`config.mk`:
```
export PLATFORM = asap7
export DESIGN_NAME = mem_port_arbiter_flat
export DESIGN_NICKNAME = d
export VERILOG_FILES = /design/src/rtl/mem_port_arbiter_if.sv /design/src/rtl/mem_port_arbiter.sv /design/src/flat_wrapper.sv
export SDC_FILE = /design/constraint.sdc
export NUM_CORES = 1
export LEC_CHECK = 0
export BUFFER_PORTS_ARGS = -buffer_cell BUFx4_ASAP7_75t_R
export CAP_MARGIN = 20
export CORE_MARGIN = 1.5
export CORE_UTILIZATION = 25
export CORNER = TC
export CTS_CLUSTER_SIZE = 24
export DETAILED_ROUTE_END_ITERATION = 7
export PLACE_DENSITY = 0.62
export SYNTH_ARGS = -nofsm -noshare
export SYNTH_HDL_FRONTEND = slang
export SYNTH_SLANG_ARGS = --single-unit
```
`constraint.sdc`:
```
# times in ps, capacitances in fF
create_clock -name clock -period 450 [get_ports clock]
set_clock_uncertainty 20 [all_clocks]
set_input_delay 45 -clock clock [delete_from_list [all_inputs] [get_ports clock]]
set_output_delay 45 -clock clock [all_outputs]
set_load 2 [all_outputs]
```
`src/rtl/mem_port_arbiter_if.sv`:
```
// Bus bundle between the fetch/data requesters, the memory port arbiter and the RAM.
// master = requesters plus RAM model, slave = arbiter.
interface mem_port_arbiter_if #(
  parameter int ADDR_BITS = 16,
  parameter int DATA_BITS = 64
);
  logic                 req_f;
  logic [ADDR_BITS-1:0] addr_f;
  logic                 req_d;
  logic                 we_d;
  logic [ADDR_BITS-1:0] addr_d;
  logic [DATA_BITS-1:0] wdata_d;
  logic                 ack_f;
  logic                 ack_d;
  logic [DATA_BITS-1:0] rdata;
  logic                 busy;
  logic                 mem_en;
  logic                 mem_we;
  logic [ADDR_BITS-1:0] mem_addr;
  logic [DATA_BITS-1:0] mem_wdata;
  logic [DATA_BITS-1:0] mem_rdata;

  modport master (
    output req_f, addr_f, req_d, we_d, addr_d, wdata_d, mem_rdata,
    input  ack_f, ack_d, rdata, busy, mem_en, mem_we, mem_addr, mem_wdata
  );

  modport slave (
    input  req_f, addr_f, req_d, we_d, addr_d, wdata_d, mem_rdata,
    output ack_f, ack_d, rdata, busy, mem_en, mem_we, mem_addr, mem_wdata
  );
endinterface

```
`src/rtl/mem_port_arbiter.sv`:
```
// Shares one single-ported synchronous RAM between instruction fetch and data
// access; data wins ties except when its burst streak would starve fetch.
module mem_port_arbiter #(
  parameter int ADDR_BITS   = 16,
  parameter int DATA_BITS   = 64,
  parameter int MEM_LAT     = 1,
  parameter int MAX_D_BURST = 4
) (
  input logic              clock,
  input logic              reset,
  mem_port_arbiter_if.slave bus
);

  localparam logic [2:0] LAT_LAST  = 3'(MEM_LAT - 1);
  localparam logic [3:0] BURST_MAX = 4'(MAX_D_BURST);

  typedef enum logic [1:0] {
    IDLE  = 2'd0,
    ISSUE = 2'd1,
    WAIT  = 2'd2,
    ACK   = 2'd3
  } state_t;

  state_t               state_r;
  state_t               state_next_s;
  logic [3:0]           streak_r;
  logic [2:0]           wait_cnt_r;
  logic                 id_d_r;
  logic                 we_r;
  logic                 grant_d_s;
  logic                 grant_f_s;
  logic                 wait_done_s;

  logic                 ack_f_r, ack_d_r, busy_r, mem_en_r, mem_we_r;
  logic [ADDR_BITS-1:0] mem_addr_r;
  logic [DATA_BITS-1:0] mem_wdata_r, rdata_r;

  logic                 ack_f_nxt_s, ack_d_nxt_s, busy_nxt_s, mem_en_nxt_s, mem_we_nxt_s;
  logic [ADDR_BITS-1:0] mem_addr_nxt_s;
  logic [DATA_BITS-1:0] mem_wdata_nxt_s, rdata_nxt_s;

  assign wait_done_s = (wait_cnt_r == LAT_LAST);

  // Arbitration: data first unless the streak has reached its limit while fetch waits
  always_comb begin
    grant_d_s = 1'b0;
    grant_f_s = 1'b0;
    if (state_r == IDLE) begin
      if (bus.req_d && !(bus.req_f && (streak_r == BURST_MAX))) begin
        grant_d_s = 1'b1;
      end else if (bus.req_f) begin
        grant_f_s = 1'b1;
      end else begin
        grant_f_s = 1'b0;
      end
    end else begin
      grant_d_s = 1'b0;
    end
  end

  // State register
  always_ff @(posedge clock or posedge reset) begin
    if (reset) begin
      state_r <= IDLE;
    end else begin
      state_r <= state_next_s;
    end
  end

  // Next-state logic
  always_comb begin
    state_next_s = state_r;
    case (state_r)
      IDLE: begin
        if (grant_d_s || grant_f_s) begin
          state_next_s = ISSUE;
        end else begin
          state_next_s = IDLE;
        end
      end
      ISSUE: begin
        if (we_r) begin
          state_next_s = ACK;
        end else begin
          state_next_s = WAIT;
        end
      end
      WAIT: begin
        if (wait_done_s) begin
          state_next_s = ACK;
        end else begin
          state_next_s = WAIT;
        end
      end
      ACK:     state_next_s = IDLE;
      default: state_next_s = IDLE;
    endcase
  end

  // Output logic, computed one cycle ahead so every output leaves a flop
  always_comb begin
    mem_en_nxt_s    = (state_next_s == ISSUE);
    busy_nxt_s      = (state_next_s != IDLE);
    ack_f_nxt_s     = (state_next_s == ACK) && !id_d_r;
    ack_d_nxt_s     = (state_next_s == ACK) && id_d_r;
    mem_we_nxt_s    = 1'b0;
    mem_addr_nxt_s  = '0;
    mem_wdata_nxt_s = '0;
    rdata_nxt_s     = rdata_r;
    // ISSUE is only ever entered from IDLE, so the grant mux is the source here
    if (state_next_s == ISSUE) begin
      mem_we_nxt_s    = grant_d_s && bus.we_d;
      mem_addr_nxt_s  = grant_d_s ? bus.addr_d : bus.addr_f;
      mem_wdata_nxt_s = grant_d_s ? bus.wdata_d : '0;
    end else begin
      mem_we_nxt_s    = 1'b0;
    end
    if ((state_r == WAIT) && wait_done_s) begin
      rdata_nxt_s = bus.mem_rdata;
    end else begin
      rdata_nxt_s = rdata_r;
    end
  end

  // Registered outputs
  always_ff @(posedge clock or posedge reset) begin
    if (reset) begin
      ack_f_r     <= 1'b0;
      ack_d_r     <= 1'b0;
      busy_r      <= 1'b0;
      mem_en_r    <= 1'b0;
      mem_we_r    <= 1'b0;
      mem_addr_r  <= '0;
      mem_wdata_r <= '0;
      rdata_r     <= '0;
    end else begin
      ack_f_r     <= ack_f_nxt_s;
      ack_d_r     <= ack_d_nxt_s;
      busy_r      <= busy_nxt_s;
      mem_en_r    <= mem_en_nxt_s;
      mem_we_r    <= mem_we_nxt_s;
      mem_addr_r  <= mem_addr_nxt_s;
      mem_wdata_r <= mem_wdata_nxt_s;
      rdata_r     <= rdata_nxt_s;
    end
  end

  // Grant bookkeeping: requester id, op type, burst streak and wait counter
  always_ff @(posedge clock or posedge reset) begin
    if (reset) begin
      streak_r   <= 4'd0;
      wait_cnt_r <= 3'd0;
      id_d_r     <= 1'b0;
      we_r       <= 1'b0;
    end else begin
      if (state_r == WAIT) begin
        wait_cnt_r <= wait_cnt_r + 3'd1;
      end else begin
        wait_cnt_r <= 3'd0;
      end
      if (grant_d_s) begin
        id_d_r <= 1'b1;
        we_r   <= bus.we_d;
        if (bus.req_f && (streak_r != BURST_MAX)) begin
          streak_r <= streak_r + 4'd1;
        end else if (!bus.req_f) begin
          streak_r <= 4'd0;
        end
      end else if (grant_f_s) begin
        id_d_r   <= 1'b0;
        we_r     <= 1'b0;
        streak_r <= 4'd0;
      end
    end
  end

  assign bus.ack_f     = ack_f_r;
  assign bus.ack_d     = ack_d_r;
  assign bus.busy      = busy_r;
  assign bus.mem_en    = mem_en_r;
  assign bus.mem_we    = mem_we_r;
  assign bus.mem_addr  = mem_addr_r;
  assign bus.mem_wdata = mem_wdata_r;
  assign bus.rdata     = rdata_r;

endmodule

```
`src/flat_wrapper.sv`:
```
// flat-port wrapper written by rule: the top's interface ports become plain ports
module mem_port_arbiter_flat 
#(
  parameter int ADDR_BITS   = 16,
  parameter int DATA_BITS   = 64,
  parameter int MEM_LAT     = 1,
  parameter int MAX_D_BURST = 4
)
  (clock, reset, bus_req_f, bus_addr_f, bus_req_d, bus_we_d, bus_addr_d, bus_wdata_d, bus_mem_rdata, bus_ack_f, bus_ack_d, bus_rdata, bus_busy, bus_mem_en, bus_mem_we, bus_mem_addr, bus_mem_wdata);
  mem_port_arbiter_if #(.ADDR_BITS(ADDR_BITS), .DATA_BITS(DATA_BITS)) bus_i ();
  input logic clock;
  input logic reset;
  input wire logic [$bits(bus_i.req_f)-1:0] bus_req_f;
  input wire logic [$bits(bus_i.addr_f)-1:0] bus_addr_f;
  input wire logic [$bits(bus_i.req_d)-1:0] bus_req_d;
  input wire logic [$bits(bus_i.we_d)-1:0] bus_we_d;
  input wire logic [$bits(bus_i.addr_d)-1:0] bus_addr_d;
  input wire logic [$bits(bus_i.wdata_d)-1:0] bus_wdata_d;
  input wire logic [$bits(bus_i.mem_rdata)-1:0] bus_mem_rdata;
  output wire logic [$bits(bus_i.ack_f)-1:0] bus_ack_f;
  output wire logic [$bits(bus_i.ack_d)-1:0] bus_ack_d;
  output wire logic [$bits(bus_i.rdata)-1:0] bus_rdata;
  output wire logic [$bits(bus_i.busy)-1:0] bus_busy;
  output wire logic [$bits(bus_i.mem_en)-1:0] bus_mem_en;
  output wire logic [$bits(bus_i.mem_we)-1:0] bus_mem_we;
  output wire logic [$bits(bus_i.mem_addr)-1:0] bus_mem_addr;
  output wire logic [$bits(bus_i.mem_wdata)-1:0] bus_mem_wdata;
  assign bus_i.req_f = bus_req_f;
  assign bus_i.addr_f = bus_addr_f;
  assign bus_i.req_d = bus_req_d;
  assign bus_i.we_d = bus_we_d;
  assign bus_i.addr_d = bus_addr_d;
  assign bus_i.wdata_d = bus_wdata_d;
  assign bus_i.mem_rdata = bus_mem_rdata;
  assign bus_ack_f = bus_i.ack_f;
  assign bus_ack_d = bus_i.ack_d;
  assign bus_rdata = bus_i.rdata;
  assign bus_busy = bus_i.busy;
  assign bus_mem_en = bus_i.mem_en;
  assign bus_mem_we = bus_i.mem_we;
  assign bus_mem_addr = bus_i.mem_addr;
  assign bus_mem_wdata = bus_i.mem_wdata;
  mem_port_arbiter #(.ADDR_BITS(ADDR_BITS), .DATA_BITS(DATA_BITS), .MEM_LAT(MEM_LAT), .MAX_D_BURST(MAX_D_BURST)) u_core (.clock(clock), .reset(reset), .bus(bus_i));
endmodule
```
After elaboration in Yosys (flattened, before gate mapping)
Cells that the tools add are included.

RAM bits: 0. Bits in read-only memories: 0. Output and inout port bits: 149. Input port bits: 165. Memories kept: 0. Bits in latches: 0. Register bits: 160. Word-level logic and storage cells: 60.

Multipliers: 0. Equality and inequality tests: 8. Divide/modulo/power cells: 0. Magnitude comparators: 0. Bitwise gates (word level): 0. Reductions and logical operators: 15. Shifts and indexed selects: 0. Add/sub/neg operators: 2. Multiplexer cells: 22.

Operators with widths (count): 64-bit two-way mux (2); 16-bit two-way mux (2); 4-bit two-way mux (4); 1-bit two-way mux (12); 2-bit case mux with 4 select lines (1); 1-bit logical AND (7); 2-bit == test, second input constant (3); 4-bit by 1-bit adder with 4-bit output, second input constant (1); 2-bit by 1-bit == test with 1-bit output, second input constant (2); 4-bit by 3-bit == test with 1-bit output, second input constant (1); 4-bit by 3-bit != test with 1-bit output, second input constant (1); 2-bit nonzero test (2); 3-bit by 1-bit adder with 3-bit output, second input constant (1); 3-bit zero test (1); 3-bit two-way mux (1); 3-bit != test, second input constant (1); 1-bit zero test (2); 2-bit zero test (1); 2-bit AND reduction (1); 1-bit logical OR (1).

Depth between registers and ports, before layout
Gate-level depths: netlist (run 1).

Depth after elaboration: 11. Gate-level depth with buffers: 7. Gate-level depth less buffers: 5.

Worst setup path after synthesis (run 1)
OpenSTA, ideal clock, no wires.

Path type: reg-to-reg. Start point: register u_core.wait_cnt_r[0]. End point: register u_core.rdata_r[0] (netlist: u_core.bus.rdata[0]). Buffers on the path: 2. Setup time: 18.8 ps. Period minus slack after synthesis: 259.9 ps. Path slack: 190.1 ps. Required time: 411.2 ps. Stages on the path, launching flop included: 6. Arrival time: 221.1 ps. Cell sequence: DFFASRHQNx1 > AND3x1 > NAND3x1 > BUFx2 > BUFx2 > OA21x2.

Cells in the longest elaborated chain, start to end: 2.

RTL lines: start: declaration (RTL line mem_port_arbiter.sv:27) `logic [2:0] wait_cnt_r;`; start signal: assignment (RTL line mem_port_arbiter.sv:157) `wait_cnt_r <= wait_cnt_r + 3'd1;`; 3-bit zero test (RTL line mem_port_arbiter.sv:42) `assign wait_done_s = (wait_cnt_r == LAT_LAST);`; 1-bit logical AND (RTL line mem_port_arbiter.sv:118) `if ((state_r == WAIT) && wait_done_s) begin`; end signal: assignment (RTL line mem_port_arbiter.sv:144) `rdata_r <= rdata_nxt_s;`; end: declaration (RTL line mem_port_arbiter.sv:36) `logic [DATA_BITS-1:0] mem_wdata_r, rdata_r;`.

No other way between the ends. A chain may end at the register's enable or synchronous reset.

Worst setup path in the final report (run 1)
Start point: register u_core.state_r[1]. End point: register u_core.rdata_r[14] (netlist: u_core.bus.rdata[14]).

Cells in the longest elaborated chain, start to end: 2.

RTL lines: start: declaration (RTL line mem_port_arbiter.sv:24) `state_t state_r;`; start signal: assignment (RTL line mem_port_arbiter.sv:66) `state_r <= state_next_s;`; 2-bit == test (RTL line mem_port_arbiter.sv:118); 1-bit logical AND (RTL line mem_port_arbiter.sv:118).

No other way between the ends.

==> run metrics, run 1 <==
Initial Utilization 0.255; Req. time, crit path 498 ps; Filler cells 1,765; Max Fclk 2690 MHz; uppermost routed layer M5; Clock power frac 0.179; global route total overflow 0; M4 Routed Length 366 um; Comb power frac 0.512; num rows 71; vias in the first global route 7,935; Ant. Diodes 0; Setup TNS Final 0 ps; mapped cell area 95.2 um2; Leakage 145 nW; Synth top area share 0.637; Max Cap Viol 0; routed wl M3 1440 um; Port Buf Inserts 313; setup slack after layout 78.1 ps; internal power 1.44 mW; status finished clean; Num CTS Buffers 17; sequential element share of the synthesized area 0.637; area delta synth->final 83.1%; Worst VDD drop 5.68 mV; Worst Path Arrival 420 ps; Seq pwr share 0.309; dpl hpwl 1990 um; cell taking the most area after synthesis DFFASRHQNx1; number of detailed-routing iterations run before antenna repair 4; Clock Latency Late Sink 87 ps; average vias per placed instance 5.17; pin count of the biggest net entering global routing 92; Synth cell types 28; Rel. slew slack 0.205; RSZ-0062 raised after global routing false; drc violations 0; Tightest Pin Transition 254 ps; Ys Warns 1; footprint of the multi-input gates 25.1 um2; Die Y 22.5 um; clk sink count 160; Routed WL 2940 um; Area contributors post-synth DFFASRHQNx1 64%, INVx1 7.2%, OA21x2 7.0%; Tmin final 372 ps; postcts setup bufs 0; Reg2Reg Depth 6; startpoint types flop; Final Max Slew Viols 0; HP Class input port to flop; FF+latch count, synth 160; Die Span X 22.5 um; CP Cell Sequence INVx1 -> NAND3x1 -> BUFx10 -> NAND2x1 -> OA21x2 -> BUFx2; Final Net Count 1,686; antenna viol nets, final 0; first-pass GRT wire length 4190 um; WL per Instance 1.75 um; register area 60.7 um2; CTS clk-pin slew, worst paths 17 ps; Critical Path End Type flop; die area 507 um2; Core ar. 374 um2; M2 wire length 913 um; GRT Util Overall 0.0664; CTS Buffer Depth 2; Root Driver BUFx4; Final Hold Fails 0; Max FO, Critical Path 91; CTS tree built; I/O Pins 314; Setup Crit Path Kind flop to flop; NetSw 697 uW; hold depth 4; pwr dens 12,200 nW/um2; Final GP Congestion 0.537; Worst path slowest cell DFFASRHQNx1; Synth Instances 607; DP Worst Slack 143 ps; share of cells above drive strength 1 0.627; switching share of total power 0.326; Critical Path Max Stage Delay 73 ps; CTS H-tree depth 4; Initial DRC Count 145; Mapped Avg Cell Area 0.157 um2; Tcrit/Tclk final 0.826; final setup fails 0; vias 8,664
## routing by layer
layer  vias up  track usage
M1        3460            -
M2        4444        0.118
M3         562        0.131
M4         198       0.0429
M5           0       0.0359
M6           0            0
M7           -            0
## power by group through the flow
stage                     Combinational [mW]  Sequential, mW  Clock, mW
after floorplan                        0.576           0.656          0
after global placement                 0.865           0.666          0
after detailed placement               0.871           0.668          0
after CTS                              0.958           0.660      0.390
after global routing                    1.15           0.669      0.404
final                                   1.09           0.660      0.382
## cell families (layout without fill, tap and decap cells)
group | after synthesis | in the layout | synth area share
XOR/XNOR | 2 | 2 | 0.00337
flip-flops | 160 | 160 | 0.637
other | 1 | 160 | 0.000459
AND/OR/NAND/NOR | 149 | 149 | 0.141
AO/OA/AOI/OAI | 110 | 110 | 0.119
buffers and inverters | 185 | 953 | 0.0986
## sequential cells by signal, indices dropped and copies added (netlist names)
| register | cells |
|---|---|
| u_core.bus.mem_wdata | 64 |
| u_core.bus.rdata | 64 |
| u_core.bus.mem_addr | 16 |
| u_core.streak_r | 4 |
| u_core.wait_cnt_r | 3 |
| u_core.state_r | 2 |
| u_core.bus.ack_d | 1 |
| u_core.bus.ack_f | 1 |
| u_core.bus.busy | 1 |
| u_core.bus.mem_en | 1 |
| u_core.bus.mem_we | 1 |
| u_core.id_d_r | 1 |
| u_core.we_r | 1 |
## stage by stage
step	hold WS, ps	cells	instance area, um2	total power, mW	utilization
after floorplan	31.7	766	102	1.23	-
after CTS	-38.1	1482	160	2.01	0.429
after global placement	46.8	1201	137	1.53	0.366
after detailed placement	49.0	1201	137	1.54	0.366
final	10.4	1676	174	2.13	0.467
after global routing	2.59	1676	174	2.22	0.467
## synthesized netlist by cell type, drive strengths merged
| cell | instances |
|---|---|
| AO32 | 1 |
| AO21 | 22 |
| OR2 | 2 |
| OA21 | 65 |
| INV | 158 |
| AND2 | 68 |
| NAND2 | 67 |
| AND3 | 4 |
| DFFASRHQN | 160 |
| BUF | 27 |
| NAND3 | 1 |
| AND5 | 1 |
| NOR2 | 1 |
| AO22 | 1 |
| OR3 | 3 |
| XOR2 | 2 |
| OAI21 | 3 |
| AND4 | 2 |
| TIEHI | 1 |
| OA211 | 18 |
## cell type report
type	count	area share
tie cells	160	0.0401
flip-flops and latches	160	0.348
clock buffers	26	0.0273
inverters	158	0.0403
clock inverters	6	0.00293
multi-input cells	261	0.144
well taps	142	0.0237
repair buffers	763	0.374
## layout by cell type (no fill, tap or decap), types with 2 or more instances in the layout
master	netlist	layout
OR2x2	2	2
BUFx2	13	446
AO21x1	15	15
INVx5	1	2
XOR2x2	2	2
TIEHIx1	1	160
NAND2x1	66	66
AO21x2	7	7
INVx1	156	155
BUFx4	0	314
AND4x1	2	2
OAI21x1	3	3
INVx4	0	4
OA21x2	65	65
INVx3	0	2
BUFx3	12	4
BUFx10	0	22
AND3x1	4	4
OA211x2	18	18
BUFx8	0	2
OR3x1	3	3
DFFASRHQNx1	160	160
AND2x2	67	67
## worst max-delay path: cells and delay by family (launching register included)
kind | cells | cell delay (ps)
AO/OA/AOI/OAI | 1 | 28
buffers and inverters | 3 | 89
flip-flops | 1 | 73
AND/OR/NAND/NOR | 2 | 66
## timing repair
action / in CTS / in global routing
endpoints found under the setup margin: 0 / 0
endpoints found under the hold margin: 224 / 113
hold buffers: 249 / 194
gates resized for setup: 0 / 0
## final timing paths
kind / from / to / slack [ps]
worst max register to register: u_core.state_r[1] / u_core.bus.rdata[14] / 78
min in group asynchronous: reset / u_core.bus.rdata[18] / 19
max in group asynchronous: reset / u_core.bus.rdata[26] / 212
worst max-delay path: u_core.state_r[1] / u_core.bus.rdata[14] / 78
worst min-delay path: bus_addr_f[14] / u_core.bus.mem_addr[14] / 10
worst min register to register: u_core.id_d_r / u_core.bus.ack_f / 43
Power figures use the tool's default switching activity.
==> run 2: changes to the inputs <==
Settings changed: PLACE_DENSITY 0.62 to 0.6.
Clock period 450 ps to 380 ps, I/O delays scaled along.
==> run 2 against run 1 <==
Against the previous run:
- non-clock buffer count is 72 higher
- count of clock-buffer cells in the layout is 2 higher
- die area unchanged
- design area grew 2.9%
- maximum frequency is 13% higher
- first-iteration DRC count grew 6.2%
- sequential share of layout area down 0.97 points
- power up 19%
- setup slack worse by 28 ps
- register-to-register slack got worse by 28 ps
- utilization is 1.3 points higher
- critical path type unchanged
==> run metrics, run 2 (synthesis gave the netlist of run 1 again) <==
share of cells above drive strength 1 0.644 (+0.0165); Max FO, Critical Path 59 (-35%); cts repair resizes 0 (unchanged); GRT Util Overall 0.0672 (+0.000755); dpl hpwl 2070 um (+3.9%); Worst VDD drop 4.76 mV (-16%); WL per Instance 1.79 um (+2.1%); Final Hold Fails 0 (unchanged); HP Class input port to flop; Critical Path Max Stage Delay 88 ps (+14 ps); CP Cell Sequence AND2x4 -> NAND2x2 -> NOR2x1 -> BUFx6f -> AND2x2 -> BUFx2; Final Net Count 1,758 (+4.3%); drc violations 0 (unchanged); average vias per placed instance 5.23 (+1.3%); CTS tree built; Reg2Reg Setup Slack 50 ps (-28 ps); R2R Path Start u_core.state_r[0]; Clock Latency Late Sink 87 ps (about the same); commonest cells after routing, fill and taps aside 516 x BUFx2, 314 x BUFx4, 160 x DFFASRHQNx1, 160 x TIEHIx1, 155 x INVx1; hold depth 5 (+1); Post-CTS Hold Buffers 249 (unchanged); Reg2Reg Depth 6 (unchanged); antenna viol nets, final 0 (unchanged); CTS Buffer Depth 2 (unchanged); postcts setup bufs 0 (unchanged); Root Driver BUFx4; Max Cap Viol 0 (unchanged); final setup fails 0 (unchanged); Req. time, crit path 441 ps (-57 ps); commonest non-fill, non-tap cell in the layout BUFx2; Tcrit/Tclk final 0.867 (+0.0407); total power 2.53 mW (+19%); Max Fclk 3030 MHz (+13%); Critical Path End Type flop; Ant. Diodes 0 (unchanged); hold path start bus_wdata_d[55]; CTS H-tree depth 4 (unchanged); startpoint types flop; area delta synth->final 88.4%; Num CTS Buffers 17 (unchanged); Core ar. 374 um2 (unchanged); Worst path slowest cell DFFASRHQNx1; hold path endpoint u_core.bus.mem_wdata[55]; Area after DPL 137 um2 (+0.28%); Routed WL 3130 um (+6.5%); global route total overflow 0 (unchanged); fin area 179 um2 (+2.9%); Worst Path Arrival 391 ps (-29 ps); status finished clean; Setup TNS Final 0 ps (unchanged); die area 507 um2 (unchanged); Final GP Congestion 0.550 (+2.3%); Port Buf Inserts 313 (unchanged); Initial DRC Count 154 (+6.2%); number of detailed-routing iterations run before antenna repair 4 (unchanged); vias in the first global route 7,828 (-1.3%); first-pass GRT wire length 4240 um (+1.2%); Tmin final 330 ps (-42.4 ps); Rel. slew slack 0.625 (+0.420); Finished Core Util 0.480 (+0.0134); FF-to-FF End u_core.bus.mem_wdata[11]; Die Span X 22.5 um (unchanged); Leakage 150 nW (+3.2%); I/O Pins 314 (unchanged); Final Max Slew Viols 0 (unchanged); pin count of the biggest net entering global routing 60 (-35%); pwr dens 14,100 nW/um2 (+15%); Die Y 22.5 um (unchanged); Tightest Pin Transition 120 ps (-134 ps); clk sink count 160 (unchanged); Initial Utilization 0.255 (unchanged); CTS clk-pin slew, worst paths 16 ps (about the same); Setup Crit Path Kind flop to flop; vias 9,144 (+5.5%); RSZ-0062 raised after global routing false; num rows 71 (unchanged)
==> run 2: cell types whose count changed in the layout (fill, tap and decap cells not counted) <==
cell    delta
BUFx2     +70
BUFx3      +5
BUFx10     -2
INVx4      -2
BUFx6f     +1
INVx5      -1
==> run 2: final cells by class <==
type | count | area (um2)
fillers | 1759 | 194
repair buffers | 835 | 70.4
flip-flops and latches | 160 | 60.7
multi-input cells | 261 | 25.1
inverters | 158 | 7.03
tie cells | 160 | 7.00
clock buffers | 28 | 4.77
well taps | 142 | 4.14
clock inverters | 3 | 0.233
==> run 2: worst max-delay path, delay by kind of cell (launching register included) <==
family / cells / cell delay (ps)
DFF: 1 / 88
buffers and inverters: 2 / 57
and+or+nand+nor: 4 / 135
==> run 2: through the flow <==
stage / instances / worst slack [ps] / hold WS [ps]
2_1_floorplan: 766 / 113 / 24.7
3_3_place_gp: 1206 / 82.9 / 48.0
3_5_place_dp: 1206 / 81.3 / 48.0
4_1_cts: 1486 / 58.5 / -46.0
5_1_grt: 1747 / 36.9 / -0.106
6_report: 1747 / 50.5 / 8.03
==> run 2: routing by layer <==
metal	vias up	part of all wire	track usage	routed length, um
M4	198	0.13	0.0517	403
M2	4765	0.32	0.123	1010
M1	3603	-	-	-
M5	0	0.068	0.0319	212
M6	0	0	0	0
M7	-	0	0	0
M3	578	0.48	0.127	1510
==> run 2: how the worst max path moves through the flow <==
stage,startpoint,slack [ps],to,depth (start not counted)
2_1_floorplan,reset,113,u_core.bus.ack_d,1
3_3_place_gp,u_core.state_r[0],83,u_core.bus.mem_wdata[7],5
3_5_place_dp,u_core.state_r[0],81,u_core.bus.mem_wdata[7],5
4_1_cts,u_core.streak_r[2],58,u_core.bus.mem_wdata[7],6
5_1_grt,u_core.state_r[0],37,u_core.bus.mem_wdata[11],6
6_report,u_core.state_r[0],50,u_core.bus.mem_wdata[11],6
==> run 2: where the power goes <==
part | total, mW | internal, mW | switching, mW | leakage (nW)
registers | 0.783 | 0.676 | 0.107 | 26.5
clock network | 0.436 | 0.253 | 0.184 | 7.09
logic | 1.31 | 0.777 | 0.536 | 116
==> run 3: changes to the inputs <==
Settings changed: SKIP_CTS_REPAIR_TIMING from default to 1.
Clock period 380 ps to 315 ps, I/O delays scaled along.
==> run 3 against run 2 <==
Against the previous run:
- the flow now finishes with violations (hold timing)
- non-clock buffer count down 259
- critical endpoint is now u_core.bus.rdata[0]
- sequential power rose by 20%
- utilization fell by 4.8 points
- combinational power is 5% higher
==> run metrics, run 3 (synthesis gave the netlist of run 1 again) <==
register area 60.7 um2 (unchanged); grt M3 use 0.107 (-0.0203); WL per Instance 1.88 um (+5.0%); Clock Latency Late Sink 87 ps (about the same); Num CTS Buffers 17 (unchanged); clk sink count 160 (unchanged); Tightest Pin Transition 117 ps (-2.46 ps); Leakage 134 nW (-11%); num rows 71 (unchanged); global routing's busiest layer M2; CTS clk-pin slew, worst paths 17 ps (about the same); I/O Pins 314 (unchanged); Reg2Reg Setup Slack 21 ps (-29 ps); hold_ws -46.2 ps (-54.2 ps); share of cells above drive strength 1 0.575 (-0.0683); commonest non-fill, non-tap cell in the layout BUFx4; Root Driver BUFx4; Setup Crit Path Kind flop to flop; dpl hpwl 2070 um (-0.18%); CTS H-tree depth 4 (unchanged); Tmin final 294 ps (-35.7 ps); average vias per placed instance 5.31 (+1.4%); pin count of the biggest net entering global routing 62 (+3.3%); footprint of the multi-input gates 25.1 um2 (unchanged); RSZ-0062 raised after global routing false; status finished, violations left; fin area 162 um2 (-9.9%); hold depth 2 (-3); Die Span X 22.5 um (unchanged); CTS tree built; startpoint types flop; pwr dens 17,900 nW/um2 (+27%); Initial DRC Count 111 (-28%); vias 7,903 (-14%); Non-Filler Instances 1,489 (-15%); Ant. Diodes 0 (unchanged); Worst Path Arrival 342 ps (-48 ps); CTS Buffer Depth 2 (unchanged); first-pass GRT wire length 3870 um (-8.6%); GRT Util Overall 0.0627 (-0.00446); Die Y 22.5 um (unchanged); HP Class input port to flop; commonest cells after routing, fill and taps aside 314 x BUFx4, 250 x BUFx2, 160 x DFFASRHQNx1, 160 x TIEHIx1, 155 x INVx1; drc violations 0 (unchanged); Worst VDD drop 4.82 mV (+1.4%); number of detailed-routing iterations run before antenna repair 4 (unchanged); M2 capacity usage during global routing 0.115 (-0.00727); global routing usage on M4 0.0534 (+0.00168); placed cells 1,208 (+0.17%); Final Max Slew Viols 0 (unchanged); Reg2Reg Depth 7 (+1); final setup fails 0 (unchanged); failing checks hold timing; Max Cap Viol 0 (unchanged); Core ar. 374 um2 (unchanged); Setup TNS Final 0 ps (unchanged); Critical Path End Type flop; die area 507 um2 (unchanged); Final Hold Fails 77 (+77); Port Buf Inserts 313 (unchanged); Routed WL 2800 um (-11%); Final Net Count 1,499 (-15%); Rel. slew slack 0.633 (+0.00768); Tcrit/Tclk final 0.933 (+0.0655); antenna viol nets, final 0 (unchanged); area delta synth->final 69.7%; Final GP Congestion 0.547 (-0.38%); Max FO, Critical Path 26 (-56%); vias in the first global route 6,619 (-15%); global route total overflow 0 (unchanged); Initial Utilization 0.255 (unchanged); Area after DPL 138 um2 (+0.47%); Req. time, crit path 363 ps (-78 ps); Max Fclk 3400 MHz (+12%); Filler cells 1,796 (+2.1%)
## run 3: worst max-delay path, cell delays in order, from the launching register on
cell and delay, ps:
DFFASRHQNx1 73, INVx1 33, NAND3x1 16, BUFx6f 31, BUFx6f 36, NAND2x1 17
OA21x2 23, BUFx2 17
## run 3: cell type report
| class | instances | share of cell area |
|---|---|---|
| clock buffers | 27 | 0.0319 |
| well taps | 142 | 0.0256 |
| inverters | 158 | 0.0435 |
| clock inverters | 5 | 0.00262 |
| repair buffers | 576 | 0.322 |
| tie cells | 160 | 0.0433 |
| multi-input cells | 261 | 0.156 |
| flip-flops and latches | 160 | 0.375 |
## run 3: path summary, 6_finish.rpt
check / startpoint / end
min in group asynchronous: reset / u_core.bus.mem_wdata[22]
max in group asynchronous: reset / u_core.bus.mem_wdata[21]
min reg2reg: u_core.id_d_r / u_core.bus.ack_f
max: u_core.state_r[1] / u_core.bus.rdata[0]
max reg2reg: u_core.state_r[1] / u_core.bus.rdata[0]
min: bus_mem_rdata[49] / u_core.bus.rdata[49]
## run 3: per-layer routing
layer / vias up / part of all wire / wire length, um
M1: 3086 / - / -
M2: 4116 / 0.33 / 934
M3: 499 / 0.45 / 1250
M4: 200 / 0.14 / 402
M5: 2 / 0.076 / 212
M6: 0 / 0 / 0
M7: - / 0 / 0
## run 3: metrics by stage
stage | setup WS (ps) | util | total power [mW]
2_1_floorplan | 54.6 | - | 1.76
3_3_place_gp | 45.3 | 0.369 | 2.22
3_5_place_dp | 42.9 | 0.369 | 2.23
4_1_cts | 31.0 | 0.384 | 2.81
5_1_grt | 11.1 | 0.432 | 3.00
6_report | 21.2 | 0.432 | 2.89
## run 3: where the power goes
part / internal (mW) / total (mW) / leakage (nW) / switching (mW)
logic: 0.788 / 1.38 / 99.1 / 0.588
registers: 0.815 / 0.942 / 26.5 / 0.127
clock network: 0.340 / 0.571 / 8.07 / 0.231
total: 1.94 / 2.89 / 134 / 0.947
